File: config.mk
export PLATFORM = asap7
export DESIGN_NAME = seg7_scan
export DESIGN_NICKNAME = d
export VERILOG_FILES = /design/src/rtl/seg7_scan.sv
export SDC_FILE = /design/constraint.sdc
export NUM_CORES = 1
export LEC_CHECK = 0
export BUFFER_PORTS_ARGS = -buffer_cell BUFx2_ASAP7_75t_R
export CAP_MARGIN = 40
export CELL_PAD_IN_SITES_DETAIL_PLACEMENT = 1
export CELL_PAD_IN_SITES_GLOBAL_PLACEMENT = 1
export CORE_MARGIN = 1
export CORE_UTILIZATION = 34
export CORNER = BC
export CTS_CLUSTER_DIAMETER = 5
export DETAILED_ROUTE_END_ITERATION = 10
export PLACE_DENSITY_LB_ADDON = 0.1
export RECOVER_POWER = 100
export SLEW_MARGIN = 20
export SYNTH_ARGS = -nofsm -noshare
export SYNTH_HDL_FRONTEND = slang
export SYNTH_SLANG_ARGS = --single-unit
File: constraint.sdc
# times in ps, capacitances in fF
create_clock -name clk -period 470 [get_ports clk]
set_input_delay 70.5 -clock clk [delete_from_list [all_inputs] [get_ports clk]]
set_output_delay 70.5 -clock clk [all_outputs]
set_load 3 [all_outputs]
File: src/rtl/seg7_scan.sv
// seg7_scan: four-digit multiplexed seven-segment driver.
// The scan clock is a plain data input, synchronised into the clk domain and
// edge-detected. Each rising edge advances the active digit. The displayed value
// is captured once per full scan, on the 3->0 wrap, so a frame never shows
// digits taken from two different input values.
module seg7_scan #(
  parameter bit SEG_ACTIVE_LOW = 1'b1,
  parameter bit AN_ACTIVE_LOW  = 1'b1
) (
  input  logic        clk,
  input  logic        reset,
  input  logic        scan_clk,
  input  logic [15:0] value,
  input  logic [3:0]  dp_in,
  input  logic        blank_lz,
  output logic [3:0]  an,
  output logic [6:0]  seg,
  output logic        dp
);

  // "Off" encodings for the chosen polarities
  localparam logic [3:0] AN_OFF  = {4{AN_ACTIVE_LOW}};
  localparam logic [6:0] SEG_OFF = {7{SEG_ACTIVE_LOW}};
  localparam logic       DP_OFF  = SEG_ACTIVE_LOW;

  logic        r_s1, r_s2, r_s3;
  logic        w_step;
  logic [1:0]  r_idx;
  logic [15:0] r_val;
  logic [3:0]  r_dp;
  logic        r_blank;
  logic [3:0]  w_nib;
  logic [6:0]  w_hex;
  logic        w_blank;
  logic [3:0]  w_an_hi;
  logic [6:0]  w_seg_hi;
  logic        w_dp_hi;
  logic [3:0]  r_an;
  logic [6:0]  r_seg;
  logic        r_dp_o;

  // Two-flop synchroniser plus one extra stage for rising-edge detection
  always_ff @(posedge clk) begin
    if (reset) begin
      r_s1 <= 1'b0;
      r_s2 <= 1'b0;
      r_s3 <= 1'b0;
    end else begin
      r_s1 <= scan_clk;
      r_s2 <= r_s1;
      r_s3 <= r_s2;
    end
  end

  assign w_step = r_s2 & ~r_s3;

  // Digit index advance; the inputs are captured on the wrap to digit 0
  always_ff @(posedge clk) begin
    if (reset) begin
      r_idx   <= 2'd0;
      r_val   <= 16'h0000;
      r_dp    <= 4'h0;
      r_blank <= 1'b0;
    end else if (w_step) begin
      r_idx <= r_idx + 2'd1;
      if (r_idx == 2'd3) begin
        r_val   <= value;
        r_dp    <= dp_in;
        r_blank <= blank_lz;
      end
    end
  end

  // Hex decode, leading-zero blanking and one-hot digit select (active-high form)
  always_comb begin
    w_nib = r_val[{r_idx, 2'b00} +: 4];
    w_hex = 7'h00;
    case (w_nib)
      4'h0: w_hex = 7'h3F;
      4'h1: w_hex = 7'h06;
      4'h2: w_hex = 7'h5B;
      4'h3: w_hex = 7'h4F;
      4'h4: w_hex = 7'h66;
      4'h5: w_hex = 7'h6D;
      4'h6: w_hex = 7'h7D;
      4'h7: w_hex = 7'h07;
      4'h8: w_hex = 7'h7F;
      4'h9: w_hex = 7'h6F;
      4'hA: w_hex = 7'h77;
      4'hB: w_hex = 7'h7C;
      4'hC: w_hex = 7'h39;
      4'hD: w_hex = 7'h5E;
      4'hE: w_hex = 7'h79;
      4'hF: w_hex = 7'h71;
      default: w_hex = 7'h00;
    endcase
    w_blank = 1'b0;
    case (r_idx)
      2'd3: w_blank = (r_val[15:12] == 4'h0);
      2'd2: w_blank = (r_val[15:8]  == 8'h00);
      2'd1: w_blank = (r_val[15:4]  == 12'h000);
      default: w_blank = 1'b0;
    endcase
    w_blank  = w_blank & r_blank;
    w_seg_hi = w_blank ? 7'h00 : w_hex;
    w_an_hi  = 4'b0001 << r_idx;
    w_dp_hi  = r_dp[r_idx];
  end

  // Registered outputs with polarity applied; reset forces everything dark
  always_ff @(posedge clk) begin
    if (reset) begin
      r_an   <= AN_OFF;
      r_seg  <= SEG_OFF;
      r_dp_o <= DP_OFF;
    end else begin
      r_an   <= w_an_hi  ^ AN_OFF;
      r_seg  <= w_seg_hi ^ SEG_OFF;
      r_dp_o <= w_dp_hi  ^ DP_OFF;
    end
  end

  assign an  = r_an;
  assign seg = r_seg;
  assign dp  = r_dp_o;

endmodule

==> results.ini <==
[status]
status=complete, no violations

[die]
rows=32
initial_core_util_pct=35.24
die_area_sq_um=118.3
io_pins=36
core_area_sq_um=76.05
die-height_um=10.88
die_w_um=10.88

[sta]
fin_ws_ps=191.7
final_hold_viol_count=0
period_share_pct=59.20
worst_slew_pin_slew_ps=150.8
maxSlewHeadroom_pct=52.86
finalSetupViolCount=0
worst_clock_skew_ps=4.251
tns_ps=0
period_needed_ps=278.3
timing.fmax_mhz=3594
rsz0062_at_grt=false
drv_slew=0

[synthesis]
synth-seq-cells=38
synth_top_area_share_pct=41.35
yosysSeqAreaShare_pct=41.35
yosys-top-cells-area=DFFHQNx1 41%, OA211x2 13%, NAND2x1 10%
synthXorXnorAreaFrac_pct=0
yosysTopAreaCell=DFFHQNx1
ys_types=29
synth_adder_area_share_pct=0.4897
yosysWarnings=1
synthesis.instances=194
synth_comb_area_leader=compound AO/OA/AOI/OAI gates
synth-simple-area-share_pct=24.05
syn_nets=218
syn_avg_cell_area_sq_um=0.1381
synth-compound-area-share_pct=26.44
syn-cell-area_sq_um=26.80

[drt]
drc=0
firstDrtPassIters=3
wl_per_cell_um=1.723
vias_per_cell=6.201
wl_um=498
first_iter_violations=46
ant_nets=0
vias=1792

[cts]
insertion_delay_ps=40
cts_htree_levels=2
cts_root_buf=BUFx2
cts_buffers=5
clkSinkCount=38
cts_hold_buf=0
clock_path_buffers=2
postCtsSetupRepairBufs=0
clk_pin_slew_ps=27
ctsResizeCount=0
cts_tree=done

[hold_path]
min_path_type=flop to flop

[cells_and_area]
drive_above_1_share_pct=41.78
diodes=0
area_delta_synth_final_pct=14.85
most-common-layout-cells=40 x BUFx2, 38 x DFFHQNx1, 31 x NAND2x1
final_util_pct=40.47
nFillCells=479
fin_cells=289
fin_nets=248
mostFrequentLayoutCell=BUFx2
stdcell_area_sq_um=30.78

[placement]
place.gp.congestion=0.5519
hpwl_um=382.8
placed_cell_area_sq_um=30.18
portBuffers=35
dp_cells=281
dpl_worst_slack_ps=190.7

[global_routing]
grt_max_degree=44
grt.total_usage_pct=5.275
grt_pass1_vias=1759
grt_pass1_wl_um=821
grt.overflow.total=0

[run]
max-cap-violations=0

[setup_path]
arrival_ps=311
crit_type=flop to flop
startpoint_type=flop
cp-end-kind=flop
required_ps=502
crit_fanout=22

[power_and_ir_drop]
power.leakage_nw=18.62
ir_worst_vdd_v=0.001641
powerDensity_nw_per_um2=7137

registers in the layout (all words and copies together) (netlist names):
register and cells:
an 4, dp 1, r_s1 1, r_val 16, r_dp 4, r_blank 1
r_s2 1, seg 7, r_s3 1, r_idx 2
power by group:
part	internal, mW	total (mW)	switching, mW
logic	0.0147	0.0284	0.0137
clock network	0.0219	0.0648	0.0428
registers	0.124	0.127	0.00243
worst paths after layout:
kind,startpoint,end,cells after the start,slack (ps)
worst max-delay path,r_idx[0]$_SDFFE_PP0P_,seg[3]$_SDFF_PP1_,5,192
worst max register to register,r_idx[0]$_SDFFE_PP0P_,seg[3]$_SDFF_PP1_,5,192
worst min-delay path,r_s1$_SDFF_PP0_,r_s2$_SDFF_PP0_,1,34
worst min register to register,r_s1$_SDFF_PP0_,r_s2$_SDFF_PP0_,1,34
through the flow:
step | total power, mW | hold WS [ps]
after floorplan | 0.1522 | 32.76
after CTS | 0.2214 | 34.30
after global placement | 0.1596 | 33.64
after detailed placement | 0.1602 | 33.43
final | 0.2197 | 33.87
after global routing | 0.2254 | 35.32
logic make-up after synthesis:
logic type / after synthesis
AO/OA/AOI/OAI: 52
adder cells (fa/ha/maj): 1
buffers and inverters: 35
flip-flops: 38
AND/OR/NAND/NOR: 68
synth_stat cells:
library cell,number
BUFx6f,1
AO221x1,3
INVx2,1
OR5x2,1
OR3x1,6
NAND2x1,31
OA222x2,1
OR2x2,1
AND3x1,5
BUFx2,7
AOI22x1,1
AO21x1,5
BUFx4f,1
BUFx3,3
OR2x6,2
NOR2x1,5
AND4x2,1
OA211x2,29
DFFHQNx1,38
AO211x2,7
AND2x2,6
MAJx2,1
AOI211x1,3
OAI21x1,2
OR4x2,1
AND4x1,7
INVx1,22
AOI21x1,1
AND2x4,2
per-layer routing:
metal  track usage, %  wire, um
M6                  0         0
M3              10.03       239
M7                  0         0
M2              11.59       208
M5              1.944        19
M4              2.240        29
layout make-up:
type	count	area (sq um)	area share [%]
multi-input combinational	121	13.65	44.34
sequential	38	11.08	36.00
timing repair buffer	35	2.552	8.290
tap	64	1.866	6.063
inverter	23	1.006	3.269
clock buffer	6	0.4811	1.563
clock inverter	2	0.1458	0.4737
critical path, stage by stage, from the launching register on:
cell	delay, ps
DFFHQNx1	90
INVx1	66
AO211x2	39
AND4x1	32
AND3x1	22
OR5x2	18
Note: power is estimated with default switching activity, not from simulation.
